`src/rtl/bit_permute_pipe.sv`:
```
// Two-stage bit-permutation pipeline: S1 registers the word and its mode, S2 registers
// the permuted result. Holds up to two words under backpressure; counts output transfers.
module bit_permute_pipe #(
  parameter int WIDTH = 8,
  parameter int GROUP = 4,
  parameter int LANES = 2,
  parameter int CNT_W = 16
) (
  input  logic                     clk,
  input  logic                     rst,
  input  logic                     in_valid,
  output logic                     in_ready,
  input  logic [1:0]               in_mode,
  input  logic [LANES*WIDTH-1:0]   in_data,
  output logic                     out_valid,
  input  logic                     out_ready,
  output logic [LANES*WIDTH-1:0]   out_data,
  output logic [CNT_W-1:0]         xfer_count
);

  localparam int NG = WIDTH / GROUP;

  typedef enum logic [1:0] {
    MODE_PASS     = 2'b00,
    MODE_REV      = 2'b01,
    MODE_GRP_REV  = 2'b10,
    MODE_GRP_SWAP = 2'b11
  } mode_t;

  logic                   s1_valid;
  logic [LANES*WIDTH-1:0] s1_data;
  mode_t                  s1_mode;
  logic                   s2_valid;
  logic [LANES*WIDTH-1:0] s2_data;
  logic [LANES*WIDTH-1:0] perm;
  logic [CNT_W-1:0]       count;
  logic                   s1_load;
  logic                   s2_load;

  assign s2_load  = !s2_valid || out_ready;
  assign s1_load  = !s1_valid || s2_load;
  // Equivalent to (S1 empty) | (S2 empty) | out_ready.
  assign in_ready = s1_load;

  // Each output bit is a 4:1 mux over constant source positions.
  for (genvar k = 0; k < LANES; k++) begin : g_lane
    for (genvar i = 0; i < WIDTH; i++) begin : g_bit
      localparam int GI = i / GROUP;
      localparam int JI = i % GROUP;
      localparam int B  = k * WIDTH;
      assign perm[B+i] =
        (s1_mode == MODE_PASS)    ? s1_data[B+i] :
        (s1_mode == MODE_REV)     ? s1_data[B+WIDTH-1-i] :
        (s1_mode == MODE_GRP_REV) ? s1_data[B+GI*GROUP+GROUP-1-JI] :
                                    s1_data[B+(NG-1-GI)*GROUP+JI];
    end
  end

  always_ff @(posedge clk or posedge rst) begin
    if (rst) begin
      s1_valid <= 1'b0;
      s1_data  <= '0;
      s1_mode  <= MODE_PASS;
      s2_valid <= 1'b0;
      s2_data  <= '0;
      count    <= '0;
    end else begin
      if (s1_load) begin
        s1_valid <= in_valid;
        s1_data  <= in_data;
        s1_mode  <= mode_t'(in_mode);
      end
      if (s2_load) begin
        s2_valid <= s1_valid;
        if (s1_valid) s2_data <= perm;
      end
      if (s2_valid && out_ready) count <= count + 1'b1;
    end
  end

  assign out_valid  = s2_valid;
  assign out_data   = s2_data;
  assign xfer_count = count;

endmodule

```
`config.mk`:
```
export PLATFORM = ihp-sg13g2
export DESIGN_NAME = bit_permute_pipe
export DESIGN_NICKNAME = d
export VERILOG_FILES = /design/src/rtl/bit_permute_pipe.sv
export SDC_FILE = /design/constraint.sdc
export NUM_CORES = 1
export LEC_CHECK = 0
export BUFFER_PORTS_ARGS = -buffer_cell sg13g2_buf_2
export CORE_MARGIN = 22
export CORE_UTILIZATION = 45
export DETAILED_ROUTE_END_ITERATION = 10
export PLACE_DENSITY = 0.69
export RECOVER_POWER = 100
export SLEW_MARGIN = 20
export SYNTH_ARGS = -nofsm -noshare
export SYNTH_HDL_FRONTEND = slang
export SYNTH_SLANG_ARGS = --single-unit
```
`constraint.sdc`:
```
create_clock -name clk -period 2.8 [get_ports clk]
set_input_delay 0.14 -clock clk [delete_from_list [all_inputs] [get_ports clk]]
set_output_delay 0.14 -clock clk [all_outputs]
set_load 0.02 [all_outputs]
```
`ihp-sg13g2_excerpts/config.mk`:
```
# Some lines of ihp-sg13g2/config.mk
# A value set with ?= is a default, which the design's own settings replace.
export DONT_USE_CELLS += \
sg13g2_lgcp_1 \
sg13g2_sighold \
sg13g2_slgcp_1 \
sg13g2_dfrbp_2
export MIN_ROUTING_LAYER    ?= Metal2
export MAX_ROUTING_LAYER    ?= Metal5
```
`ihp-sg13g2_excerpts/tech.lef`:
```
# Some lines of ihp-sg13g2/lef/sg13g2_tech.lef
LAYER Metal2
  TYPE ROUTING ;
  DIRECTION VERTICAL ;
  PITCH 0.48 ;
  WIDTH 0.20 ;
END Metal2
LAYER Metal3
  TYPE ROUTING ;
  DIRECTION HORIZONTAL ;
  PITCH 0.42 ;
  WIDTH 0.20 ;
END Metal3
LAYER Metal4
  TYPE ROUTING ;
  DIRECTION VERTICAL ;
  PITCH 0.48 ;
  WIDTH 0.20 ;
END Metal4
LAYER Metal5
  TYPE ROUTING ;
  DIRECTION HORIZONTAL ;
  PITCH 0.42 ;
  WIDTH 0.20 ;
END Metal5
# Some lines of ihp-sg13g2/lef/sg13g2_stdcell.lef
SITE CoreSite
  CLASS CORE ;
  SIZE 0.48 BY 3.78 ;
END CoreSite
```
`ihp-sg13g2_excerpts/setRC.tcl`:
```
# Some lines of ihp-sg13g2/setRC.tcl
# kohm/um and pF/um, for estimates until the routed wires are extracted.
set_layer_rc -layer Metal2 -resistance 2.53519E-03 -capacitance 1.69121E-04
set_layer_rc -layer Metal3 -resistance 1.54329E-03 -capacitance 1.82832E-04
set_layer_rc -layer Metal4 -resistance 6.31424E-04 -capacitance 1.66454E-04
set_layer_rc -layer Metal5 -resistance 6.84051E-04 -capacitance 8.57431E-05
set_wire_rc -signal -resistance 2.07259E-03 -capacitance 1.73072E-04
set_wire_rc -clock -resistance 2.48603E-03 -capacitance 1.44812E-04
```
`ihp-sg13g2_excerpts/cells.lib`:
```
/* An excerpt, not the whole library; the values are those that the flow read. Cells: for some kinds
   of gate, the type with the most total area after synthesis of run 1. It also covers part of the
   worst setup path after synthesis of run 1. Some of that path's arcs have their delay table, with
   only the index points near the path's slews and loads. Where several tables fit an arc's edges,
   the slowest sets its delay; tables that set no delay on this path are left out. Everything else
   is left out. */
/* ihp-sg13g2/lib/sg13g2_stdcell_typ_1p20V_25C.lib */
library (sg13g2_stdcell_typ_1p20V_25C) {
  delay_model : table_lookup;
  capacitive_load_unit (1,pf);
  leakage_power_unit : "1pW";
  time_unit : "1ns";
  voltage_unit : "1V";
  input_threshold_pct_fall : 50;
  input_threshold_pct_rise : 50;
  nom_temperature : 25;
  nom_voltage : 1.2;
  output_threshold_pct_fall : 50;
  output_threshold_pct_rise : 50;
  slew_lower_threshold_pct_fall : 20;
  slew_lower_threshold_pct_rise : 20;
  slew_upper_threshold_pct_fall : 80;
  slew_upper_threshold_pct_rise : 80;
  operating_conditions (sg13g2_stdcell_typ_1p20V_25C) {
    process : 1;
    temperature : 25;
    voltage : 1.2;
  }
  lu_table_template (TIMING_DELAY_7x7ds1) {
    variable_1 : input_net_transition;
    variable_2 : total_output_net_capacitance;
  }
  cell (sg13g2_dfrbpq_1) {
    area : 48.9888;
    cell_leakage_power : 510.516;
    pin (Q) {
      direction : "output";
      function : "IQ";
      timing () {
        related_pin : "CLK";
        timing_sense : non_unate;
        timing_type : rising_edge;
        cell_rise (TIMING_DELAY_7x7ds1) {
          index_1 ("0.0186, 0.0966");
          index_2 ("0.0234, 0.039");
          values ( \
            "0.221556, 0.264872", \
            "0.259702, 0.303134" \
          );
        }
      }
    }
    pin (CLK) {
      direction : "input";
      capacitance : 0.00276968;
    }
    pin (D) {
      direction : "input";
      capacitance : 0.00141962;
    }
    pin (RESET_B) {
      direction : "input";
      capacitance : 0.00508666;
    }
    ff (IQ,IQN) {
      clear : "RESET_B'";
      clocked_on : "CLK";
      next_state : "D";
    }
  }
  cell (sg13g2_mux2_1) {
    area : 18.144;
    cell_leakage_power : 246.339;
    pin (X) {
      direction : "output";
      function : "(!S*A0)+(S*A1)";
    }
    pin (A0) {
      direction : "input";
      capacitance : 0.00278055;
    }
    pin (A1) {
      direction : "input";
      capacitance : 0.00288461;
    }
    pin (S) {
      direction : "input";
      capacitance : 0.00505031;
    }
  }
  cell (sg13g2_nand4_1) {
    area : 10.8864;
    cell_leakage_power : 91.5718;
    pin (Y) {
      direction : "output";
      function : "!(A*B*C*D)";
      timing () {
        related_pin : "B";
        timing_sense : negative_unate;
        timing_type : combinational;
        cell_fall (TIMING_DELAY_7x7ds1) {
          index_1 ("0.174, 0.3294");
          index_2 ("0.001, 0.0234");
          values ( \
            "0.115536, 0.311595", \
            "0.142168, 0.366828" \
          );
        }
      }
      timing () {
        related_pin : "D";
        timing_sense : negative_unate;
        timing_type : combinational;
        cell_fall (TIMING_DELAY_7x7ds1) {
          index_1 ("0.0966, 0.174, 0.3294");
          index_2 ("0.001, 0.0234");
          values ( \
            "0.108794, 0.289985", \
            "0.1265, 0.313436", \
            "0.15249, 0.354015" \
          );
        }
      }
    }
    pin (A) {
      direction : "input";
      capacitance : 0.00287103;
    }
    pin (B) {
      direction : "input";
      capacitance : 0.00301034;
    }
    pin (C) {
      direction : "input";
      capacitance : 0.00302907;
    }
    pin (D) {
      direction : "input";
      capacitance : 0.00299934;
    }
  }
  cell (sg13g2_nor3_1) {
    area : 9.072;
    pin (Y) {
      direction : "output";
      function : "!(A+B+C)";
      timing () {
        related_pin : "B";
        timing_sense : negative_unate;
        timing_type : combinational;
        cell_rise (TIMING_DELAY_7x7ds1) {
          index_1 ("0.174, 0.3294, 0.6408");
          index_2 ("0.001, 0.0234");
          values ( \
            "0.112423, 0.325133", \
            "0.133441, 0.375226", \
            "0.161297, 0.45986" \
          );
        }
      }
    }
    pin (A) {
      direction : "input";
      capacitance : 0.00301098;
    }
    pin (B) {
      direction : "input";
      capacitance : 0.00302226;
    }
    pin (C) {
      direction : "input";
      capacitance : 0.00289876;
    }
  }
  cell (sg13g2_xnor2_1) {
    area : 14.5152;
    cell_leakage_power : 194.767;
    pin (Y) {
      direction : "output";
      function : "!(A^B)";
      timing () {
        related_pin : "B";
        timing_sense : positive_unate;
        timing_type : combinational;
        when : "A";
        cell_fall (TIMING_DELAY_7x7ds1) {
          index_1 ("0.0966, 0.174");
          index_2 ("0.001, 0.0234");
          values ( \
            "0.103958, 0.197621", \
            "0.124748, 0.219568" \
          );
        }
      }
    }
    pin (A) {
      direction : "input";
      capacitance : 0.00562179;
    }
    pin (B) {
      direction : "input";
      capacitance : 0.00508831;
    }
  }
}
```
# Word-level counts from Yosys, hierarchy flattened
# Index checks and enable logic that the tools add are counted.
dict set report word_totals {
  elab_cells 64
  out_inout_bits 34
  regBits 52
  in_bits 22
}
dict set report classes {
  addsub 1
  eq_ne 2
  n_mux 48
  n_reduce_logical 7
}
# cell n
set op_table {}
lappend op_table {{$mux 1} 48}
lappend op_table {{$add 16x1->16 const B} 1}
lappend op_table {{$eq 2x1->1 const B} 1}
lappend op_table {{$eq 2x2->1 const B} 1}
lappend op_table {{$logic_not 1->1} 2}
lappend op_table {{$logic_not 2->1} 1}
lappend op_table {{$logic_or 1x1->1} 2}
lappend op_table {{$reduce_and 2->1} 1}
lappend op_table {{$logic_and 1x1->1} 1}

# Longest topological paths before layout
# Gate-level depths: netlist of run 1.
dict set report logic_depth {
  word_depth 4
  depth_mapped 4
  mapped_depth_nobuf 4
}

# Worst setup path before layout of run 1
# No wires, ideal clock.
dict set report synth_timing {
  path_type {register -> register}
  from {reg s2_valid (netlist: out_valid)}
  to {reg count[15] (netlist: xfer_count[15])}
  required_ns 2.676
  arrival_time_ns 0.987
  stages_incl_launch_ff 5
  n_path_buf 0
  period_less_slack_ns 1.111
  setup_time_ns 0.124
  slack_ns 1.689
  cell_sequence {dfrbpq_1 -> nand4_1 -> nor3_1 -> nand4_1 -> xnor2_1}
}
dict set report synth_via {
  elab_chain_len 1
}
# item line
set synth_rtl {}
lappend synth_rtl {{start, declared} 33} ;# logic s2_valid;
lappend synth_rtl {{start signal, assigned} 74} ;# s2_valid <= s1_valid;
lappend synth_rtl {{$logic_and 1x1->1} 77} ;# if (s2_valid && out_ready) count <= count + 1'b1;
lappend synth_rtl {{end signal, assigned} 77}
lappend synth_rtl {{end, declared} 36} ;# logic [CNT_W-1:0] count;
# Every way passes these cells.
# A chain may end at the register's enable or synchronous reset.

# Worst setup path after layout of run 1
dict set report layout_timing {
  from {reg s2_valid (netlist: out_valid)}
  to {out in_ready}
}
dict set report layout_via {
  elab_chain_len 3
}
# item line
set layout_rtl {}
lappend layout_rtl {{$logic_not 1->1} 40} ;# assign s2_load = !s2_valid || out_ready;
lappend layout_rtl {{$logic_or 1x1->1} 40}
lappend layout_rtl {{$logic_or 1x1->1} 41} ;# assign s1_load = !s1_valid || s2_load;
lappend layout_rtl {{end, declared} 12} ;# output logic in_ready,
# Every way passes these cells.

# The excerpt's cells in the synthesized netlist of run 1
# cell_type n area_um2
set synth_cell_usage {}
lappend synth_cell_usage {dfrbpq_1 52 2547.4}
lappend synth_cell_usage {mux2_1 34 616.9}
lappend synth_cell_usage {xnor2_1 14 203.2}
lappend synth_cell_usage {nand4_1 5 54.4}
lappend synth_cell_usage {nor3_1 1 9.1}
lappend synth_cell_usage {{types not in the excerpt (13)} 49 903.6}
lappend synth_cell_usage {{all cells} 155 4334.6}

# Worst setup path after synthesis of run 1, arc by arc
# No wires, ideal clock.
dict set report synth_path_start {
  path_type {register -> register}
  launch_clock_arrival_ns 0.0000
}
# cell_type arc edge_in_out input_transition_ns load_cap_pF cell_delay_ns
set synth_path_arcs {}
lappend synth_path_arcs {dfrbpq_1 {CLK -> Q} {rise -> rise} 0.0000 0.0355 0.2462}
lappend synth_path_arcs {nand4_1 {D -> Y} {rise -> fall} 0.1517 0.0170 0.2537}
lappend synth_path_arcs {nor3_1 {B -> Y} {fall -> rise} 0.2260 0.0112 0.2211}
lappend synth_path_arcs {nand4_1 {B -> Y} {rise -> fall} 0.1951 0.0051 0.1555}
lappend synth_path_arcs {xnor2_1 {B -> Y} {fall -> fall} 0.1130 0.0014 0.1102}
dict set report synth_path_end {
  arrival_time_ns 0.9866
  required_ns 2.6757
  slack_ns 1.6891
}

==> results of run 1 <==
[sequential cells by signal (all words and copies together), names as in the netlist]
signal	count
out_data	16
s1_data	16
xfer_count	16
s1_mode	2
out_valid	1
s1_valid	1
[power by group through the flow]
| stage | Combinational [W] | Sequential [W] | Clock (W) |
|---|---|---|---|
| after floorplan | 0.000178 | 0.00131 | 0 |
| after global placement | 0.000364 | 0.00126 | 0 |
| after detailed placement | 0.000372 | 0.00127 | 0 |
| after CTS | 0.000372 | 0.00126 | 0.000285 |
| after global routing | 0.000364 | 0.00127 | 0.000309 |
| final | 0.000340 | 0.00126 | 0.000273 |
[synthesized netlist by cell type]
cell type	number	area (µm²)
nand2_1	7	50.8
mux2_1	34	617
nor2_1	2	14.5
xnor2_1	14	203
and4_1	1	14.5
nor3_1	1	9.07
nand3b_1	1	12.7
nand2b_1	3	27.2
dfrbpq_1	52	2550
buf_2	4	36.3
and2_1	2	18.1
mux4_1	16	610
nor3_2	1	16.3
nand3_1	4	36.3
buf_1	3	21.8
inv_1	3	16.3
nand4_1	5	54.4
xor2_1	2	29.0
[critical path: stages, from the launching register on]
cell and delay (ns):
dfrbpq_1 0.24, nand3b_1 0.32, buf_1 0.25, buf_1 0.21
buf_1 0.16
[cell type report]
type / instances / area, µm² / share of cell area
inverters: 3 / 16.3 / 0.00328
clock buffers: 9 / 131 / 0.0263
multi-input cells: 93 / 1710 / 0.343
clock inverters: 4 / 21.8 / 0.00438
repair buffers: 71 / 553 / 0.111
flip-flops and latches: 52 / 2550 / 0.512
[worst paths after layout]
path / start / end / slack, ns / cells past startpoint
worst max-delay path: out_valid / in_ready / 1.25 / 4
worst min-delay path: in_valid / s1_valid / 0.07 / 2
worst max register to register: out_valid / xfer_count[11] / 1.45 / 4
worst min register to register: xfer_count[12] / xfer_count[12] / 0.29 / 1
max in group asynchronous: rst / out_data[5] / 1.84 / 5
min in group asynchronous: rst / xfer_count[11] / 0.22 / 2
[cells by family after synthesis]
family	synth area share
flops	0.588
xor+xnor	0.0536
mux	0.283
buf+inv	0.0172
simple gates	0.0586
[routing by layer]
metal   share of wire  track usage
Metal4         0.0098            0
Metal5              0            0
Metal2           0.54        0.133
Metal3           0.45       0.0799
[through the flow]
stage	std cells	total power, W
6_report	232	0.00187
5_1_grt	232	0.00194
4_1_cts	232	0.00192
3_5_place_dp	219	0.00164
3_3_place_gp	219	0.00163
2_1_floorplan	155	0.00149
==> impl_metrics.tcl, run 1 <==
set metrics [dict create \
    route.metal3.wl_um 3240 \
    p_sw_w 0.000398 \
    grt_pass1_vias 1535 \
    syn_area_per_cell_um2 28.0 \
    wl_metal4_um 71 \
    place_ws_ns 1.48 \
    post-route-util 0.538 \
    status "completed" \
    firstDrtPassIters 4 \
    cp-start-kind "register" \
    slew_headroom 0.846 \
    drcViolationCount 0 \
    core_um2 9250 \
    clockPowerShare 0.146 \
    cts_buffers 9 \
    leakage_nw 296 \
    post_drt_wl_per_cell_um 31.3 \
    clk_path_buf_depth 2 \
    syn-num-nets 177 \
    die-area_um2 20200 \
    die_h_um 142 \
    root_buffer "buf_4" \
    finalWorstPathRequiredPeriod_ns 1.55 \
    seq_area_frac_synth 0.588 \
    syn_area_um2 4330 \
    finalSetupTns_ns 0 \
    intPower_w 0.00147 \
    synth_cell_types 18 \
    power-per-cell-area_nw_per_um2 376 \
    rows 25 \
    die_x_um 142 \
    cp-end-kind "output port" \
    switching_share 0.213 \
    worstPathMaxFanout 8 \
    drive_gt1_frac 0.129 \
    p_comb_frac 0.182 \
    io_pins 56 \
    clkTransAtPathRegs_ns 0.05 \
    design_area_um2 4980 \
    htree_num_levels 3 \
    syn2layout_area_growth_pct 14.8 \
    skew_ns 0.00578 \
    final_common_cell "dfrbpq_1" \
    drv_slew 0 \
    hold_buffers 0 \
    gp_congestion 0.524 \
    setup_violations 0 \
    grt_pass1_wl_um 10900 \
    worst_slack_ns 1.25 \
    cts_resized 0 \
    ys_seq_elements 52 \
    ys_warn_count 1 \
    final_hold_viol_count 0 \
    peakVddDrop_mv 3.45 \
    cts_setup_buffers 0 \
    wl_metal2_um 3950 \
    diodes 0 \
    fill_cells 495 \
    dr_total_vias 1436 \
    fin_crit_sh 0.555 \
    max_freq_mhz 644 \
    tap_cells 0 \
    track_usage 0.0516 \
    postRouteAntennaNets 0 \
    hp-class "in2reg" \
    vias_per_cell 6.19 \
    grt_overflow_total 0 \
    whs_ns 0.0663 \
    clk_latency_ns 0.23 \
    grt_max_degree 9 \
    drt_iter0_markers 69 \
    cts_num_sinks 52 \
    max_cap_violations 0 \
    initial_core_util 0.468 \
    port_buffers 55 \
    drv_fanout 0 \
    path_class "reg2out" \
    rsz0062_at_grt "no" \
    final_cell_mix "dfrbpq_1, buf_1, mux2_1" \
    final_nets 252 \
    worstPathRequired_ns 2.66 \
    antenna_found_initial 0 \
    cp.arrival_ns 1.41 \
    p_seq_frac 0.672 \
    hpwl_um 5840 \
    placed_area_um2 4890 \
    tightest_slew_ns 0.386 \
    wl_um 7260 \
    tritoncts "built" \
    synth_cells 155 \
]
Power figures use the tool's default switching activity.
==> run 2: changes to the inputs <==
PLACE_DENSITY = 0.72   (was 0.69)
clock period = 1.3 ns   (was 2.8 ns; I/O delays follow)
==> run 2 against run 1 <==
Compared with the run above: clock skew is 0.0013 ns lower; core utilization is 1.5 points higher; first-iteration DRC count is 26% lower; design area is 2.8% higher; hold slack worse by 0.048 ns; largest cell class unchanged.
==> impl_metrics.tcl, run 2 (same netlist as run 1, synthesis figures left out) <==
set metrics [dict create \
    core_um2 9250 \
    htree_num_levels 3 \
    drive_gt1_frac 0.140 \
    setup_violations 0 \
    drv_fanout 0 \
    gp_congestion 0.518 \
    clk_path_buf_depth 2 \
    grt_pass1_vias 1562 \
    cp-end-kind "output port" \
    final_common_cell "dfrbpq_1" \
    cp-start-kind "register" \
    port_buffers 55 \
    syn2layout_area_growth_pct 18.0 \
    tritoncts "built" \
    grt_overflow_total 0 \
    die_h_um 142 \
    io_pins 56 \
    max_freq_mhz 875 \
    vias_per_cell 5.88 \
    cts_setup_buffers 0 \
    hpwl_um 5500 \
    rsz0062_at_grt "no" \
    leakage_nw 289 \
    whs_path_depth 2 \
    drv_slew 0 \
    status "completed" \
    root_buffer "buf_4" \
    cts_num_sinks 52 \
    final_nets 262 \
    initial_core_util 0.468 \
    hp-class "in2reg" \
    final_cell_mix "dfrbpq_1, buf_1, mux2_1" \
    peakVddDrop_mv 6.29 \
    min_to "s1_data[4]" \
    r2r_cells 4 \
    finalSetupTns_ns 0 \
    worstPathMaxFanout 6 \
    worst-r2r-setup-slack_ns 0.17 \
    tightest_slew_ns 0.265 \
    hp-start "in_data[4]" \
    track_usage 0.0487 \
    post_drt_wl_per_cell_um 28.6 \
    grt_pass1_wl_um 10500 \
    finalWorstPathRequiredPeriod_ns 1.14 \
    power-per-cell-area_nw_per_um2 789 \
    cp.arrival_ns 1.08 \
    path_class "reg2out" \
    drt_iter0_markers 51 \
    antenna_found_initial 0 \
    regToRegStartpoint "xfer_count[2]" \
    clk_latency_ns 0.23 \
    tap_cells 0 \
    postRouteAntennaNets 0 \
    firstDrtPassIters 4 \
    slew_headroom 0.894 \
    dr_total_vias 1424 \
    diodes 0 \
    fin_crit_sh 0.879 \
    clkTransAtPathRegs_ns 0.05 \
    drcViolationCount 0 \
    die_x_um 142 \
    skew_ns 0.00453 \
    whs_ns 0.0188 \
    cts_buffers 9 \
    die-area_um2 20200 \
    rows 25 \
    max_cap_violations 0 \
    timing.rr.end "xfer_count[11]" \
    worstPathRequired_ns 1.24 \
    final_hold_viol_count 0 \
    wl_um 6930 \
    grt_max_degree 9 \
]
[run 2: changes by cell type in the layout (fill, tap and decap cells not counted)]
cell,before,now
nor3_1,2,1
buf_1,50,51
buf_2,21,24
nor3_2,0,1
dlygate4sd3_1,0,6
[run 2: what timing repair did]
item                      4_1_cts  5_1_grt
hold endpoints to repair        1        5
hold buffers                    1        5
resized for setup               0        0
[run 2: area by class of cell]
type                       count  area (µm²)
sequential                    52        2550
clock inverter                 4        21.8
timing repair buffer          81         686
clock buffer                   9         131
multi-input combinational     93        1710
fill                         496        4140
inverter                       3        16.3
[run 2: layer usage]
layer,track usage,routed length [µm],vias to the layer above,part of all wire
Metal5,0,0,-,0
Metal4,0,53,0,0.0076
Metal3,0.0763,3050,10,0.44
Metal2,0.125,3820,611,0.55
Metal1,-,-,803,-
[run 2: how the worst max path moves through the flow]
| stage | start | endpoint | slack (ns) | depth (start not counted) |
|---|---|---|---|---|
| final | out_valid | in_ready | 0.16 | 3 |
| after global routing | out_valid | in_ready | 0.05 | 3 |
| after CTS | out_valid | in_ready | 0.14 | 3 |
| after detailed placement | xfer_count[2] | xfer_count[11] | 0.18 | 4 |
| after global placement | xfer_count[2] | xfer_count[11] | 0.24 | 4 |
| after floorplan | rst | out_data[0] | 0.12 | 1 |
[run 2: where the power goes]
group	total (W)	switching, W	internal, W
Combinational	0.000758	0.000368	0.000390
Sequential	0.00269	0.000158	0.00253
Clock	0.000593	0.000329	0.000264
Total	0.00404	0.000854	0.00318
[run 2: through the flow]
stage	instance area [µm²]	setup slack, ns	util	power (W)	std cells
3_5_place_dp	4970	0.177	0.537	0.00355	223
4_1_cts	5140	0.138	0.555	0.00414	237
5_1_grt	5110	0.0498	0.553	0.00421	242
2_1_floorplan	4330	0.117	-	0.00321	155
6_report	5110	0.157	0.553	0.00404	242
3_3_place_gp	4970	0.236	0.537	0.00353	223
[run 2: worst max-delay path, cell delays in order, from the launching register on]
cell	delay (ns)
dfrbpq_1	0.24
nand3b_1	0.27
buf_1	0.19
buf_1	0.14
==> run 3: changes to the inputs <==
PLACE_DENSITY = 0.82   (was 0.72)
==> run 3 against run 2 <==
Compared with the run above: sequential cell count is the same; first-iteration DRC count grew 100%; routed wire length grew 9.0%; hold slack lost 0.0081 ns; via count grew 4.5%; design area grew 3.2%; core utilization grew 1.8 points; combinational power grew 2%; cell count grew 4.5%.
==> impl_metrics.tcl, run 3 (same netlist as run 1, synthesis figures left out) <==
set metrics [dict create \
    final_hold_viol_count 0 \
    post_drt_wl_per_cell_um 29.9 \
    htree_num_levels 3 \
    tightest_slew_ns 0.345 \
    drive_gt1_frac 0.123 \
    vias_per_cell 5.88 \
    clk_path_buf_depth 2 \
    track_usage 0.0515 \
    drv_fanout 0 \
    grt_pass1_vias 1556 \
    grt_max_degree 9 \
    finalSetupTns_ns 0 \
    setup_violations 0 \
    grt_overflow_total 0 \
    drt_iter0_markers 104 \
    final_nets 273 \
    wl_um 7560 \
    placed_cells 224 \
    tap_cells 0 \
    cp-end-kind "register" \
    clk_latency_ns 0.24 \
    die_h_um 142 \
    drcViolationCount 0 \
    path_class "reg2reg" \
    max_freq_mhz 842 \
    dr_total_vias 1488 \
    drv_slew 0 \
    leakage_nw 281 \
    tritoncts "built" \
    die-area_um2 20200 \
    gp_congestion 0.523 \
    core_um2 9250 \
    final_common_cell "buf_1" \
    finalWorstPathRequiredPeriod_ns 1.19 \
    antenna_found_initial 0 \
    fin_crit_sh 0.914 \
    syn2layout_area_growth_pct 21.8 \
    slew_headroom 0.862 \
    worstPathMaxFanout 8 \
    clkTransAtPathRegs_ns 0.05 \
    initial_core_util 0.468 \
    rows 25 \
    diodes 0 \
    hp-class "in2reg" \
    cts_buffers 9 \
    power-per-cell-area_nw_per_um2 770 \
    peakVddDrop_mv 5.60 \
    firstDrtPassIters 4 \
    die_x_um 142 \
    final_cell_mix "buf_1, dfrbpq_1, mux2_1" \
    root_buffer "buf_4" \
    rsz0062_at_grt "no" \
    stdcell_count 253 \
    max_cap_violations 0 \
    postRouteAntennaNets 0 \
    grt_pass1_wl_um 11000 \
    status "completed" \
    io_pins 56 \
    port_buffers 55 \
    cp-start-kind "register" \
    cts_num_sinks 52 \
    worstPathRequired_ns 1.43 \
    hpwl_um 5700 \
    skew_ns 0.00329 \
    cp.arrival_ns 1.32 \
]
[run 3: critical path: stages, from the launching register on]
cell,delay [ns]
dfrbpq_1,0.29
buf_1,0.34
mux4_1,0.32
mux2_1,0.12
[run 3: power breakdown]
part | internal [W] | total [W] | switching, W
Combinational | 0.000404 | 0.000773 | 0.000368
Clock | 0.000264 | 0.000600 | 0.000336
Sequential | 0.00253 | 0.00269 | 0.000165
Total | 0.00320 | 0.00407 | 0.000869
[run 3: path summary, 6_finish.rpt]
check | from | to | slack (ns) | depth (start not counted)
max in group asynchronous | rst | s1_data[9] | 0.68 | 4
worst max register to register | s1_mode[0] | out_data[1] | 0.11 | 3
worst min-delay path | in_data[14] | s1_data[14] | 0.01 | 2
worst min register to register | xfer_count[5] | xfer_count[5] | 0.29 | 1
worst max-delay path | s1_mode[0] | out_data[1] | 0.11 | 3
min in group asynchronous | rst | out_data[7] | 0.15 | 2
[run 3: per-layer routing]
| layer | wire, µm | part of all wire | global-route usage | vias to the layer above |
|---|---|---|---|---|
| Metal5 | 0 | 0 | 0 | - |
| Metal4 | 55 | 0.0073 | 0 | 0 |
| Metal1 | - | - | - | 834 |
| Metal3 | 3290 | 0.44 | 0.0793 | 16 |
| Metal2 | 4210 | 0.56 | 0.133 | 638 |
[run 3: layout make-up]
| cell class | instances | area, µm² |
|---|---|---|
| Sequential cell | 52 | 2550 |
| Timing Repair Buffer | 92 | 851 |
| Multi-Input combinational cell | 93 | 1710 |
| Inverter | 3 | 16.3 |
| Clock buffer | 9 | 131 |
| Clock inverter | 4 | 21.8 |
| Fill cell | 482 | 3970 |
[run 3: stage by stage]
| step | total power, W | hold slack [ns] | setup slack, ns | utilization | area, µm² |
|---|---|---|---|---|---|
| floorplan | 0.00321 | 0.162 | 0.117 | - | 4330 |
| global placement | 0.00352 | 0.240 | 0.199 | 0.535 | 4950 |
| detailed placement | 0.00354 | 0.236 | 0.147 | 0.535 | 4950 |
| CTS | 0.00413 | 0.000388 | 0.128 | 0.553 | 5120 |
| global route | 0.00424 | 0.00121 | 0.0208 | 0.571 | 5280 |
| finish | 0.00407 | 0.0107 | 0.112 | 0.571 | 5280 |
[run 3: what timing repair did]
action	in CTS	in global routing
hold endpoints to repair	1	15
gates resized for setup	0	0
setup buffers	0	0
hold buffers	1	15
